--- config.mk ---
export PLATFORM = ihp-sg13g2
export DESIGN_NAME = mc_ctrl_unit
export DESIGN_NICKNAME = d
export VERILOG_FILES = /design/src/rtl/mc_ctrl_pkg.sv /design/src/rtl/alu_ctrl_dec.sv /design/src/rtl/mc_ctrl_unit.sv
export SDC_FILE = /design/constraint.sdc
export NUM_CORES = 1
export LEC_CHECK = 0
export BUFFER_PORTS_ARGS = -buffer_cell sg13g2_buf_4
export CAP_MARGIN = 20
export CELL_PAD_IN_SITES_DETAIL_PLACEMENT = 2
export CELL_PAD_IN_SITES_GLOBAL_PLACEMENT = 2
export CORE_ASPECT_RATIO = 0.8
export CORE_MARGIN = 20
export CORE_UTILIZATION = 32
export DETAILED_ROUTE_END_ITERATION = 16
export GPL_TIMING_DRIVEN = 0
export PLACE_DENSITY_LB_ADDON = 0.1
export SLEW_MARGIN = 10
export SYNTH_ARGS = -nofsm -noshare
export SYNTH_HDL_FRONTEND = slang
export SYNTH_SLANG_ARGS = --single-unit
--- constraint.sdc ---
create_clock -name clk -period 1.8 [get_ports clk]
set_clock_uncertainty 0.15 [all_clocks]
set_input_delay 0.36 -clock clk [delete_from_list [all_inputs] [get_ports clk]]
set_output_delay 0.36 -clock clk [all_outputs]
set_load 0.005 [all_outputs]
--- src/rtl/mc_ctrl_pkg.sv ---
// Shared encodings for the multi-cycle MIPS control unit: FSM states, opcode/funct
// values, ALU operation codes and datapath mux selects.
package mc_ctrl_pkg;

  typedef enum logic [3:0] {
    S_IF    = 4'd0,
    S_ID    = 4'd1,
    S_MA    = 4'd2,
    S_MRD   = 4'd3,
    S_MWB   = 4'd4,
    S_MWR   = 4'd5,
    S_REX   = 4'd6,
    S_RWB   = 4'd7,
    S_BR_EX = 4'd8,
    S_J_EX  = 4'd9,
    S_IEX   = 4'd10,
    S_IWB   = 4'd11
  } state_e;

  localparam logic [5:0] OP_RTYPE = 6'b000000;
  localparam logic [5:0] OP_LW    = 6'b100011;
  localparam logic [5:0] OP_SW    = 6'b101011;
  localparam logic [5:0] OP_BEQ   = 6'b000100;
  localparam logic [5:0] OP_BNE   = 6'b000101;
  localparam logic [5:0] OP_J     = 6'b000010;
  localparam logic [5:0] OP_ADDI  = 6'b001000;
  localparam logic [5:0] OP_SLTI  = 6'b001010;

  localparam logic [5:0] FN_ADD = 6'b100000;
  localparam logic [5:0] FN_SUB = 6'b100010;
  localparam logic [5:0] FN_AND = 6'b100100;
  localparam logic [5:0] FN_OR  = 6'b100101;
  localparam logic [5:0] FN_SLT = 6'b101010;
  localparam logic [5:0] FN_NOR = 6'b100111;

  localparam logic [2:0] ALU_AND = 3'b000;
  localparam logic [2:0] ALU_OR  = 3'b001;
  localparam logic [2:0] ALU_ADD = 3'b010;
  localparam logic [2:0] ALU_SUB = 3'b110;
  localparam logic [2:0] ALU_SLT = 3'b111;
  localparam logic [2:0] ALU_NOR = 3'b100;

  localparam logic [1:0] SRCB_B      = 2'b00;
  localparam logic [1:0] SRCB_4      = 2'b01;
  localparam logic [1:0] SRCB_IMM    = 2'b10;
  localparam logic [1:0] SRCB_IMM_SH = 2'b11;

  localparam logic [1:0] PCSRC_ALU    = 2'b00;
  localparam logic [1:0] PCSRC_ALUOUT = 2'b01;
  localparam logic [1:0] PCSRC_JUMP   = 2'b10;

endpackage

--- src/rtl/alu_ctrl_dec.sv ---
// Combinational ALU operation decode: funct table for R-type, opcode for immediates.
// Flags R-type functs the datapath cannot execute.
module alu_ctrl_dec
  import mc_ctrl_pkg::*;
(
  input  logic [5:0] opcode_i,
  input  logic [5:0] funct_i,
  output logic [2:0] alu_ctrl_o,
  output logic       illegal_o
);

  always_comb begin
    alu_ctrl_o = ALU_ADD;
    illegal_o  = 1'b0;
    if (opcode_i == OP_RTYPE) begin
      case (funct_i)
        FN_ADD:  alu_ctrl_o = ALU_ADD;
        FN_SUB:  alu_ctrl_o = ALU_SUB;
        FN_AND:  alu_ctrl_o = ALU_AND;
        FN_OR:   alu_ctrl_o = ALU_OR;
        FN_SLT:  alu_ctrl_o = ALU_SLT;
        FN_NOR:  alu_ctrl_o = ALU_NOR;
        default: illegal_o  = 1'b1;
      endcase
    end else if (opcode_i == OP_SLTI) begin
      alu_ctrl_o = ALU_SLT;
    end
  end

endmodule

--- src/rtl/mc_ctrl_unit.sv ---
// Multi-cycle MIPS control FSM: one micro-step per clock, controls decoded from state
// (qualified by mem_ready/zero/opcode); memory states abort after MEM_TIMEOUT idle cycles.
module mc_ctrl_unit
  import mc_ctrl_pkg::*;
#(
  parameter int unsigned MEM_TIMEOUT = 15
) (
  input  logic       clk,
  input  logic       rst,
  input  logic [5:0] opcode,
  input  logic [5:0] funct,
  input  logic       zero,
  input  logic       mem_ready,
  output logic       PCWrite,
  output logic       IorD,
  output logic       MemRead,
  output logic       MemWrite,
  output logic       IRWrite,
  output logic       RegDst,
  output logic       MemtoReg,
  output logic       RegWrite,
  output logic       ALUSrcA,
  output logic [1:0] ALUSrcB,
  output logic [2:0] ALU_Control,
  output logic [1:0] PCSource,
  output logic [3:0] state,
  output logic       inst_done,
  output logic       illegal_inst,
  output logic       mem_err
);

  localparam logic [7:0] TMO = 8'(MEM_TIMEOUT);

  state_e     state_q, state_d;
  logic [7:0] cnt_q, cnt_d;
  logic       mem_wait;
  logic       expired;
  logic [2:0] dec_alu;
  logic       dec_illegal;

  alu_ctrl_dec u_dec (
    .opcode_i   (opcode),
    .funct_i    (funct),
    .alu_ctrl_o (dec_alu),
    .illegal_o  (dec_illegal)
  );

  // A ready arriving on the counter's final value still counts as a success.
  assign expired = (cnt_q == TMO) && !mem_ready;
  assign state   = state_q;

  always_comb begin
    state_d      = state_q;
    PCWrite      = 1'b0;
    IorD         = 1'b0;
    MemRead      = 1'b0;
    MemWrite     = 1'b0;
    IRWrite      = 1'b0;
    RegDst       = 1'b0;
    MemtoReg     = 1'b0;
    RegWrite     = 1'b0;
    ALUSrcA      = 1'b0;
    ALUSrcB      = SRCB_B;
    ALU_Control  = ALU_AND;
    PCSource     = PCSRC_ALU;
    inst_done    = 1'b0;
    illegal_inst = 1'b0;
    mem_err      = 1'b0;
    mem_wait     = 1'b0;
    case (state_q)
      S_IF: begin
        MemRead     = 1'b1;
        ALUSrcB     = SRCB_4;
        ALU_Control = ALU_ADD;
        mem_wait    = 1'b1;
        IRWrite     = mem_ready;
        PCWrite     = mem_ready;
        if (mem_ready) state_d = S_ID;
        else if (expired) mem_err = 1'b1;
      end
      S_ID: begin
        ALUSrcB     = SRCB_IMM_SH;
        ALU_Control = ALU_ADD;
        case (opcode)
          OP_RTYPE:         state_d = S_REX;
          OP_LW, OP_SW:     state_d = S_MA;
          OP_BEQ, OP_BNE:   state_d = S_BR_EX;
          OP_J:             state_d = S_J_EX;
          OP_ADDI, OP_SLTI: state_d = S_IEX;
          default: begin
            illegal_inst = 1'b1;
            inst_done    = 1'b1;
            state_d      = S_IF;
          end
        endcase
      end
      S_MA: begin
        ALUSrcA     = 1'b1;
        ALUSrcB     = SRCB_IMM;
        ALU_Control = ALU_ADD;
        state_d     = (opcode == OP_SW) ? S_MWR : S_MRD;
      end
      S_MRD: begin
        MemRead  = 1'b1;
        IorD     = 1'b1;
        mem_wait = 1'b1;
        if (mem_ready) state_d = S_MWB;
        else if (expired) begin
          mem_err = 1'b1;
          state_d = S_IF;
        end
      end
      S_MWB: begin
        MemtoReg  = 1'b1;
        RegWrite  = 1'b1;
        inst_done = 1'b1;
        state_d   = S_IF;
      end
      S_MWR: begin
        IorD     = 1'b1;
        mem_wait = 1'b1;
        // The write strobe is withheld on the abort cycle so nothing commits.
        MemWrite = mem_ready || !expired;
        if (mem_ready) begin
          inst_done = 1'b1;
          state_d   = S_IF;
        end else if (expired) begin
          mem_err = 1'b1;
          state_d = S_IF;
        end
      end
      S_REX: begin
        ALUSrcA     = 1'b1;
        ALUSrcB     = SRCB_B;
        ALU_Control = dec_alu;
        if (dec_illegal) begin
          illegal_inst = 1'b1;
          inst_done    = 1'b1;
          state_d      = S_IF;
        end else begin
          state_d = S_RWB;
        end
      end
      S_RWB: begin
        RegDst    = 1'b1;
        RegWrite  = 1'b1;
        inst_done = 1'b1;
        state_d   = S_IF;
      end
      S_BR_EX: begin
        ALUSrcA     = 1'b1;
        ALUSrcB     = SRCB_B;
        ALU_Control = ALU_SUB;
        PCSource    = PCSRC_ALUOUT;
        PCWrite     = (opcode == OP_BNE) ? ~zero : zero;
        inst_done   = 1'b1;
        state_d     = S_IF;
      end
      S_J_EX: begin
        PCSource  = PCSRC_JUMP;
        PCWrite   = 1'b1;
        inst_done = 1'b1;
        state_d   = S_IF;
      end
      S_IEX: begin
        ALUSrcA     = 1'b1;
        ALUSrcB     = SRCB_IMM;
        ALU_Control = dec_alu;
        state_d     = S_IWB;
      end
      S_IWB: begin
        RegWrite  = 1'b1;
        inst_done = 1'b1;
        state_d   = S_IF;
      end
      default: state_d = S_IF;
    endcase
  end

  // Any state change (or an IF abort, which stays in IF) starts a fresh wait window.
  always_comb begin
    cnt_d = cnt_q;
    if ((state_d != state_q) || mem_err) cnt_d = '0;
    else if (mem_wait && !mem_ready) cnt_d = cnt_q + 8'd1;
  end

  always_ff @(posedge clk) begin
    if (rst) begin
      state_q <= S_IF;
      cnt_q   <= '0;
    end else begin
      state_q <= state_d;
      cnt_q   <= cnt_d;
    end
  end

endmodule

==> results of run 1 <==
-- cell usage in the layout, fill, tap and decap left out, types with 3 or more instances in the layout --
cell type / netlist / final
a21o_1: 4 / 4
a21oi_1: 11 / 11
a221oi_1: 3 / 3
a22oi_1: 6 / 6
and2_1: 5 / 4
buf_1: 2 / 13
buf_2: 3 / 6
buf_4: 4 / 47
buf_8: 3 / 3
dfrbpq_1: 12 / 10
inv_1: 7 / 6
nand2_1: 12 / 11
nand2b_1: 4 / 4
nand3_1: 12 / 12
nand3b_1: 5 / 5
nand4_1: 5 / 5
nor2_1: 25 / 23
nor2_2: 2 / 4
nor2b_1: 6 / 6
nor3_1: 12 / 11
nor4_1: 12 / 11
o21ai_1: 11 / 11
tiehi: 1 / 12
xor2_1: 9 / 9
-- worst reg2reg max path, stage delays in order, from the launching register on --
cell	delay [ns]
dfrbpq_2	0.22
buf_4	0.11
buf_2	0.12
nand2b_2	0.11
buf_1	0.15
nor2_1	0.13
a22oi_1	0.13
and2_1	0.11
buf_4	0.09
nor4_1	0.15
-- flip-flops by register name (all words and copies together) (netlist names) --
signal and cells:
state 4, cnt_q 8
-- routing by layer --
| layer | global-route usage [%] | up-vias |
|---|---|---|
| Metal5 | 0 | - |
| Metal4 | 0 | 0 |
| Metal3 | 10.7 | 13 |
| Metal2 | 15.7 | 716 |
| Metal1 | - | 811 |
-- through the flow --
stage / power [uW] / setup slack, ns / cells
after floorplan: 429 / 0.192 / 200
after global placement: 482 / -0.0630 / 237
after detailed placement: 490 / -0.176 / 244
after CTS: 608 / 0.00417 / 252
after global routing: 643 / -0.0514 / 259
final: 618 / 0.0329 / 259
-- area by class of cell --
type	instances	area (um^2)
Sequential cell	12	591
Fill cell	475	3560
Timing Repair Buffer	56	757
Buffer	12	192
Multi-Input combinational cell	156	1580
Tie cell	12	87.1
Clock buffer	3	43.5
Inverter	8	47.2
-- worst max-delay path by stage --
| stage | from | endpoint | slack [ns] | cells past startpoint |
|---|---|---|---|---|
| floorplan | opcode[2] | ALU_Control[1] | 0.19 | 6 |
| global placement | opcode[3] | ALU_Control[0] | -0.06 | 6 |
| detailed placement | opcode[2] | ALU_Control[0] | -0.18 | 7 |
| CTS | state[2] | ALU_Control[2] | 0.004 | 8 |
| global route | opcode[3] | PCWrite | -0.05 | 7 |
| finish | opcode[2] | ALU_Control[0] | 0.03 | 8 |
-- synth_stat cells (all sizes together) --
cell	n
or3	1
nand4	5
nor4	13
buf	12
dfrbpq	12
and2	5
xor2	9
nand3	12
or4	1
nand3b	5
nand2b	5
a221oi	3
o21ai	11
nor2b	7
a22oi	6
inv	8
and4	2
or2	3
tiehi	1
nand2	12
xnor2	2
nor3	12
a21oi	11
a21o	4
nor2	27
-- power groups by stage --
stage | sequential, uW | combinational, uW | clock [uW]
final | 367 | 136 | 115
after global routing | 367 | 149 | 127
after CTS | 366 | 123 | 119
after detailed placement | 371 | 119 | 0
after global placement | 371 | 111 | 0
after floorplan | 370 | 58.6 | 0
-- kinds of logic (layout without fill, tap and decap cells) --
family | after synthesis | count (layout) | synth area share, %
flops | 12 | 12 | 24.9
compound gates | 35 | 35 | 15.2
other cells | 1 | 12 | 0.308
xor+xnor | 11 | 11 | 6.77
simple gates | 110 | 110 | 43.6
buf+inv | 20 | 79 | 9.15
-- repair_timing --
action,in CTS,in global routing
cloned,0,0
setup buffers,5,7
endpoints found under the setup margin,8,19
resized for setup,7,18
pin swaps,3,11
==> flow_summary.toml, run 1 <==
[synthesis]
ys_ff_latch = 12
syn_inst = 189
synth_top_area_share_pct = 24.9
seq_area_frac_synth_pct = 24.9
synth_area_um2 = 2360
yosysTopAreaCell = "dfrbpq_1"
synth_cell_type_count = 34
yosysWarnings = 1
avgSynthCellArea_um2 = 12.5
synthTopCellsByArea = "dfrbpq_1 25%, nor2_1 7.7%, nor4_1 5.5%, xor2_1 5.5%, nand3_1 4.6%"

[finish]
area_growth_syn_to_layout_pct = 39.8
fin_util_pct = 48.1
diodes = 0
final_area_um2 = 3300
layout-drive-gt1-share_pct = 29.0
nets = 277

[routing]
postRouteAntennaNets = 0
drc = 0
drt_first_pass_iters = 4
wl_metal2_mm = 3.93
routedWlPerCell_um = 28.5
drt-vias-per-instance = 5.95
vias = 1540
wirelength_mm = 7.38
drt_iter0_drc = 55
topRoutingLayerUsed = "Metal4"
metal3WireLength_mm = 3.39
metal4_length_um = 61

[power]
powerDensity_nw_per_um2 = 187
p_sw_uw = 123
power_frac_seq_pct = 59.4
power_leakage_uw = 0.237
ir_drop_mv = 1.68
internal_power_uw = 495
clockPowerShare_pct = 18.7
combPwrFrac_pct = 21.9
swShare_pct = 19.9

[die]
coreArea_um2 = 6860
dieHeight_um = 117
rows = 19
nWellTaps = 0
pin_count = 39
chipWidth_um = 136
fp.dieArea_um2 = 15900
start_util_pct = 34.4

[outcome]
status = "complete, no violations"

[clocking]
cts_tree = "done"
cts.reportedPaths.clkPinSlew_ns = 0.04
cts_sinks = 12
h-tree-depth = 1
ctsHoldBuffers = 0
clock_path_buffers = 2
insertion_delay_ns = 0.17
cts_buffers = 3
root_buffer = "buf_4"

[sta]
worstMarginPinSlew_ns = 0.292
setup_viol = 0
timing.slew.headroom_pct = 88.4
setup_tns_ns = 0
slew_viol_final = 0
timing.hold.ws_ns = 0.186
hold_violations = 0
fmax_mhz = 566
rsz0062_at_grt = "yes"
finalCriticalPeriod_ns = 1.77
drv_fanout = 0
fin_crit_sh_pct = 98.2

[min_path]
hp-start = "rst"
worstHoldEndpoint = "state[3]"
min_path_type = "primary input to register"
holdPathStages = 2

[place]
dp_hpwl_mm = 6.06
place_area_um2 = 3030
gp_congestion = 0.496
port_buffers = 37

[global_route]
grt_pass1_vias = 1725
grt.overflow.total = 0
grt_usage_pct = 6.49
grt_first_pass_wirelength_mm = 11.7
antenna_found_initial = 0
grt_max_degree = 9

[worst_setup_path]
worst-r2r-setup-slack_ns = 0.17
worstPathBufferInverterCount = 4
slowest_delay_ns = 0.18
crit_type = "primary input to output port"
end_kind = "output port"
arrival_ns = 1.26
crit_chain = "buf_16 > buf_16 > buf_1 > nor4_2 > and2_2 > nand2_1 > a221oi_1 > buf_4"
crit_path_frequent_cell = "buf_16"
cp_max_fo = 5
critPathRequiredTime_ns = 1.29
r2r_end = "cnt_q[4]"
critPathSlowestCell = "a221oi_1"
crit_family = "simple AND/OR/NAND/NOR gates"
r2r_cells = 9
worstReg2RegStart = "state[0]"
crit_path_start_kind = "primary input"

[run]
drv_cap = 0
Power figures use the tool's default switching activity.
==> run 2: changes to the inputs <==
- BUFFER_PORTS_ARGS: -buffer_cell sg13g2_buf_4 -> not set
- CORE_UTILIZATION: 32 -> 38
- DONT_BUFFER_PORTS: not set -> 1
==> run 2 against run 1 <==
Net effect: wire length is 4.5% lower; register-to-register slack better by 0.02 ns; setup slack better by 0.041 ns; worst hold slack worse by 0.097 ns; non-clock buffer count is 38 lower; sequential share of layout area is 3.6 points higher; sequential power hardly changed; total power is 6.8% lower; critical endpoint is now ALU_Control[1]; utilization is 0.45 points higher; largest power group unchanged; flip-flop and latch count stayed put; fmax is 2.4% higher; final cell count is 15% lower.
==> flow_summary.toml, run 2 (synthesis results as in run 1) <==
[global_route]
grt_usage_pct = 6.69
grt.overflow.total = 0
grt_first_pass_wirelength_mm = 10.7
antenna_found_initial = 0
grt_max_degree = 9
grt_pass1_vias = 1554

[clocking]
ctsHoldBuffers = 0
clock_path_buffers = 2
cts_sinks = 12
root_buffer = "buf_4"
cts_buffers = 3
h-tree-depth = 1
cts_tree = "done"
insertion_delay_ns = 0.17
cts.reportedPaths.clkPinSlew_ns = 0.04

[routing]
drt_iter0_drc = 92
drt-vias-per-instance = 6.36
vias = 1405
routedWlPerCell_um = 31.9
drt_first_pass_iters = 4
drc = 0
postRouteAntennaNets = 0
wirelength_mm = 7.05

[finish]
fin_util_pct = 48.5
largest_reg_flops = 8
largest-register = "cnt_q"
area_growth_syn_to_layout_pct = 16.1
most-common-layout-cells = "23 x nor2_1, 12 x buf_1, 12 x nand3_1, 12 x tiehi"
nets = 239
diodes = 0
fillers = 408
layout-drive-gt1-share_pct = 16.7
final_common_cell = "nor2_1"

[sta]
setup_viol = 0
drv_fanout = 0
fin_crit_sh_pct = 95.9
worstMarginPinSlew_ns = 0.242
rsz0062_at_grt = "yes"
finalCriticalPeriod_ns = 1.73
hold_violations = 0
timing.hold.ws_ns = 0.0890
timing.slew.headroom_pct = 90.3
fmax_mhz = 579
slew_viol_final = 0

[worst_setup_path]
crit_path_start_kind = "primary input"
critPathRequiredTime_ns = 1.29
end_kind = "output port"
crit_type = "primary input to output port"
arrival_ns = 1.22
cp_max_fo = 8

[die]
nWellTaps = 0
dieHeight_um = 110
pin_count = 39
rows = 17
fp.dieArea_um2 = 14100
start_util_pct = 41.8
coreArea_um2 = 5640
chipWidth_um = 128

[min_path]
min_path_type = "primary input to register"

[place]
gp_congestion = 0.497
dp_hpwl_mm = 5.64
port_buffers = 0

[power]
p_sw_uw = 110
clockPowerShare_pct = 20.3
internal_power_uw = 466
power_frac_seq_pct = 63.6
ir_drop_mv = 1.71
combPwrFrac_pct = 16.0
swShare_pct = 19.1
total_power_uw = 576
power_leakage_uw = 0.185
powerDensity_nw_per_um2 = 210

[run]
drv_cap = 0

[outcome]
status = "complete, no violations"
==> run 2: per-stage QoR <==
| step | worst slack (ns) | TNS [ns] | instances | cell area [um^2] |
|---|---|---|---|---|
| after floorplan | 0.192 | 0 | 200 | 2440 |
| after global placement | 0.0601 | 0 | 200 | 2440 |
| after detailed placement | -0.176 | -0.313 | 207 | 2490 |
| after CTS | -0.0493 | -0.0493 | 212 | 2560 |
| after global routing | -0.0164 | -0.0164 | 221 | 2740 |
| final | 0.0735 | 0 | 221 | 2740 |
==> run 2: layer usage <==
layer	vias to the layer above	wire (um)	track usage (%)
Metal1	729	-	-
Metal5	-	0	0
Metal4	0	107	0
Metal2	662	3690	15.7
Metal3	14	3250	11.5
==> run 2: area by class of cell <==
type / count / area (um^2) / area share, %
Clock buffer: 3 / 43.5 / 1.59
Tie cell: 12 / 87.1 / 3.18
Sequential cell: 12 / 590 / 21.5
Inverter: 8 / 45.4 / 1.66
Timing Repair Buffer: 18 / 192 / 7.02
Buffer: 12 / 192 / 7.02
Multi-Input combinational cell: 156 / 1590 / 58.0
==> run 2: path summary, 6_finish.rpt <==
path | from | end | slack [ns] | cells past startpoint
min reg2reg | cnt_q[3] | cnt_q[3] | 0.19 | 2
max reg2reg | state[1] | cnt_q[0] | 0.19 | 11
min | rst | state[0] | 0.09 | 1
max | opcode[2] | ALU_Control[1] | 0.07 | 7
==> run 2: power groups by stage <==
stage | logic [uW] | registers, uW | clock network (uW)
2_1_floorplan | 58.6 | 370 | 0
3_3_place_gp | 71.4 | 371 | 0
3_5_place_dp | 78.1 | 371 | 0
4_1_cts | 79.4 | 366 | 119
5_1_grt | 102 | 366 | 129
6_report | 92.3 | 367 | 117
==> run 2: worst max-delay path: stages <==
cell and delay [ns]:
buf_16 0.06, buf_16 0.07, or4_1 0.19, nor3_2 0.16, nand3_1 0.11, a22oi_1 0.13
o21ai_1 0.14
==> run 2: repair_timing <==
| item | in CTS | in global routing |
|---|---|---|
| endpoints found under the setup margin | 6 | 12 |
| resized for setup | 5 | 15 |
| setup buffers | 2 | 9 |
| endpoints found under the hold margin | 0 | 0 |
| pin swaps | 2 | 6 |
==> run 3: changes to the inputs <==
- CORE_UTILIZATION: 38 -> 37
- SKIP_LAST_GASP: not set -> 1
- SYNTH_HIERARCHICAL: not set -> 1
==> run 3 against run 2 <==
Net effect: total power fell by 1.7%; first-iteration DRC count down 28%; global-route usage is 0.34 points lower; synthesized cell count is 1.6% higher; non-clock buffer count down 5; area after synthesis increased by 0.23%; fmax increased by 0.77%; combinational power decreased by 11%; clock-buffer cell count stayed put; wire length decreased by 5.0%; setup slack improved by 0.013 ns; worst hold slack improved by 0.0047 ns; largest power group unchanged.
==> flow_summary.toml, run 3 <==
[synthesis]
synth.most_common_cell = "nor2_1"
ys_ff_latch = 12
synthFlopType = "dfrbpq_1"
yosysTopAreaCell = "dfrbpq_1"
synth_top_area_share_pct = 24.9
synthTopCellsByArea = "dfrbpq_1 25%, o21ai_1 7.3%, nor3_1 6.9%, nor2_1 6.4%, xnor2_1 4.9%"
synth_cell_type_count = 35
synthTopCellsByCount = "21 x nor2_1, 19 x o21ai_1, 18 x nor3_1, 15 x nand2_1"
yosysWarnings = 4
syn_inst = 192
synth_area_um2 = 2360
seq_area_frac_synth_pct = 24.9
avgSynthCellArea_um2 = 12.3

[finish]
fin_util_pct = 43.3
final_common_cell = "nor2_1"
diodes = 0
fillers = 425
largest-register = "cnt_q"
regArea_um2 = 590
nets = 239
multi_input_area_um2 = 1570
area_growth_syn_to_layout_pct = 10.7
largest_reg_flops = 8
stdcell_count = 221
final_area_um2 = 2620
most-common-layout-cells = "21 x nor2_1, 19 x o21ai_1, 18 x nor3_1"
layout-drive-gt1-share_pct = 9.95

[clocking]
cts_tree = "done"
root_buffer = "buf_4"
cts.reportedPaths.clkPinSlew_ns = 0.04
clock_path_buffers = 2
ctsHoldBuffers = 0
h-tree-depth = 1
insertion_delay_ns = 0.17
cts_sinks = 12
cts_buffers = 3

[worst_setup_path]
crit_path_start_kind = "primary input"
end_kind = "output port"
crit_end = "ALU_Control[1]"
slowest_delay_ns = 0.20
r2r_end = "cnt_q[2]"
arrival_ns = 1.20
cp.depth = 6
critPathRequiredTime_ns = 1.29
crit_family = "simple AND/OR/NAND/NOR gates"
r2r_cells = 10
worst-r2r-setup-slack_ns = 0.11
crit_type = "primary input to output port"
crit_start = "opcode[5]"
worstPathBufferInverterCount = 0
critPathSlowestCell = "or4_1"
worstReg2RegStart = "state[3]"
crit_chain = "nor4_2 > nand3_1 > or4_1 > nand2b_1 > a22oi_1 > o21ai_1"
cp_max_fo = 6

[routing]
postRouteAntennaNets = 0
metal3WireLength_mm = 3.03
routedWlPerCell_um = 30.3
drt-vias-per-instance = 6.26
drt_first_pass_iters = 4
drc = 0
wl_metal2_mm = 3.61
wirelength_mm = 6.69
drt_iter0_drc = 66
vias = 1383
metal4_length_um = 51

[place]
gp_congestion = 0.475
place_area_um2 = 2490
placed_cells = 209
dp_hpwl_mm = 5.48
port_buffers = 0

[die]
coreArea_um2 = 6040
fp.dieArea_um2 = 14400
rows = 18
nWellTaps = 0
start_util_pct = 39.1
pin_count = 39
chipWidth_um = 129
dieHeight_um = 111

[min_path]
hp-start = "rst"
min_path_type = "primary input to register"

[sta]
fmax_mhz = 584
timing.hold.ws_ns = 0.0937
timing.slew.headroom_pct = 88.6
slew_viol_final = 0
finalCriticalPeriod_ns = 1.71
worstMarginPinSlew_ns = 0.285
drv_fanout = 0
setup_viol = 0
fin_crit_sh_pct = 95.2
hold_violations = 0
rsz0062_at_grt = "yes"

[global_route]
metal4_usage_pct = 0
metal2_usage_pct = 15.3
grt.overflow.total = 0
grt_pass1_vias = 1491
grt-busiest-layer = "Metal2"
grtUsagemetal3_pct = 10.6
grt_usage_pct = 6.35
grt_max_degree = 10
antenna_found_initial = 0
grt_first_pass_wirelength_mm = 10.4

[outcome]
status = "complete, no violations"

[run]
drv_cap = 0

[power]
powerDensity_nw_per_um2 = 216
ir_drop_mv = 3.23
power_leakage_uw = 0.219
-- run 3: cell types whose count changed after synthesis, moves of 4 or more --
| cell | previous run | this run |
|---|---|---|
| nand3b_1 | 5 | 1 |
| xnor2_1 | 2 | 8 |
| nor3_1 | 12 | 18 |
| nor2_1 | 25 | 21 |
| nand3_1 | 12 | 7 |
| nor4_1 | 12 | 4 |
| xor2_1 | 9 | 4 |
| o21ai_1 | 11 | 19 |
| inv_1 | 7 | 11 |
-- run 3: what timing repair did --
item | CTS | global route
setup endpoints to repair | 8 | 11
pin swaps | 0 | 6
setup buffers | 0 | 9
resized for setup | 3 | 4
-- run 3: area by class of cell --
cell class	instances	share of cell area, %
Multi-Input combinational cell	158	60.2
Sequential cell	12	22.5
Buffer	10	5.13
Timing Repair Buffer	15	4.85
Tie cell	12	3.33
Inverter	11	2.29
Clock buffer	3	1.66
-- run 3: per-stage QoR --
stage               setup TNS (ns)  total power (uW)  worst slack, ns
detailed placement          -0.659               451          -0.0971
floorplan                        0               433            0.155
global route              -0.00524               590         -0.00524
finish                           0               566           0.0867
global placement            -0.244               448          -0.0349
CTS                              0               567           0.0186
-- run 3: kinds of logic after synthesis --
kind of cell / count (synthesis) / share of synthesized area, %
other: 1 / 0.307
xor gates and xnor gates: 12 / 7.37
muxes: 3 / 2.38
buffers and inverters: 21 / 8.21
AOI/OAI and AO/OA: 41 / 17.0
and+or+nand+nor: 102 / 39.9
DFF: 12 / 24.9
-- run 3: metal layers --
layer   share of wire [%]  up-vias
Metal1                  -      726
Metal3                 45       11
Metal4               0.76        0
Metal5                  0        -
Metal2                 54      646
-- run 3: worst min-delay path by stage --
stage	depth (start not counted)	slack [ns]	endpoint
global placement	2	0.17	cnt_q[7]
CTS	1	0.09	state[2]
global route	1	0.09	state[2]
detailed placement	2	0.17	cnt_q[3]
floorplan	2	0.15	cnt_q[3]
finish	1	0.09	state[2]
-- run 3: power by group --
part	switching (uW)	internal [uW]	total [uW]
clock	54.7	61.3	116
combinational	47.6	34.4	82.1
sequential	2.89	365	368
total	105	461	566
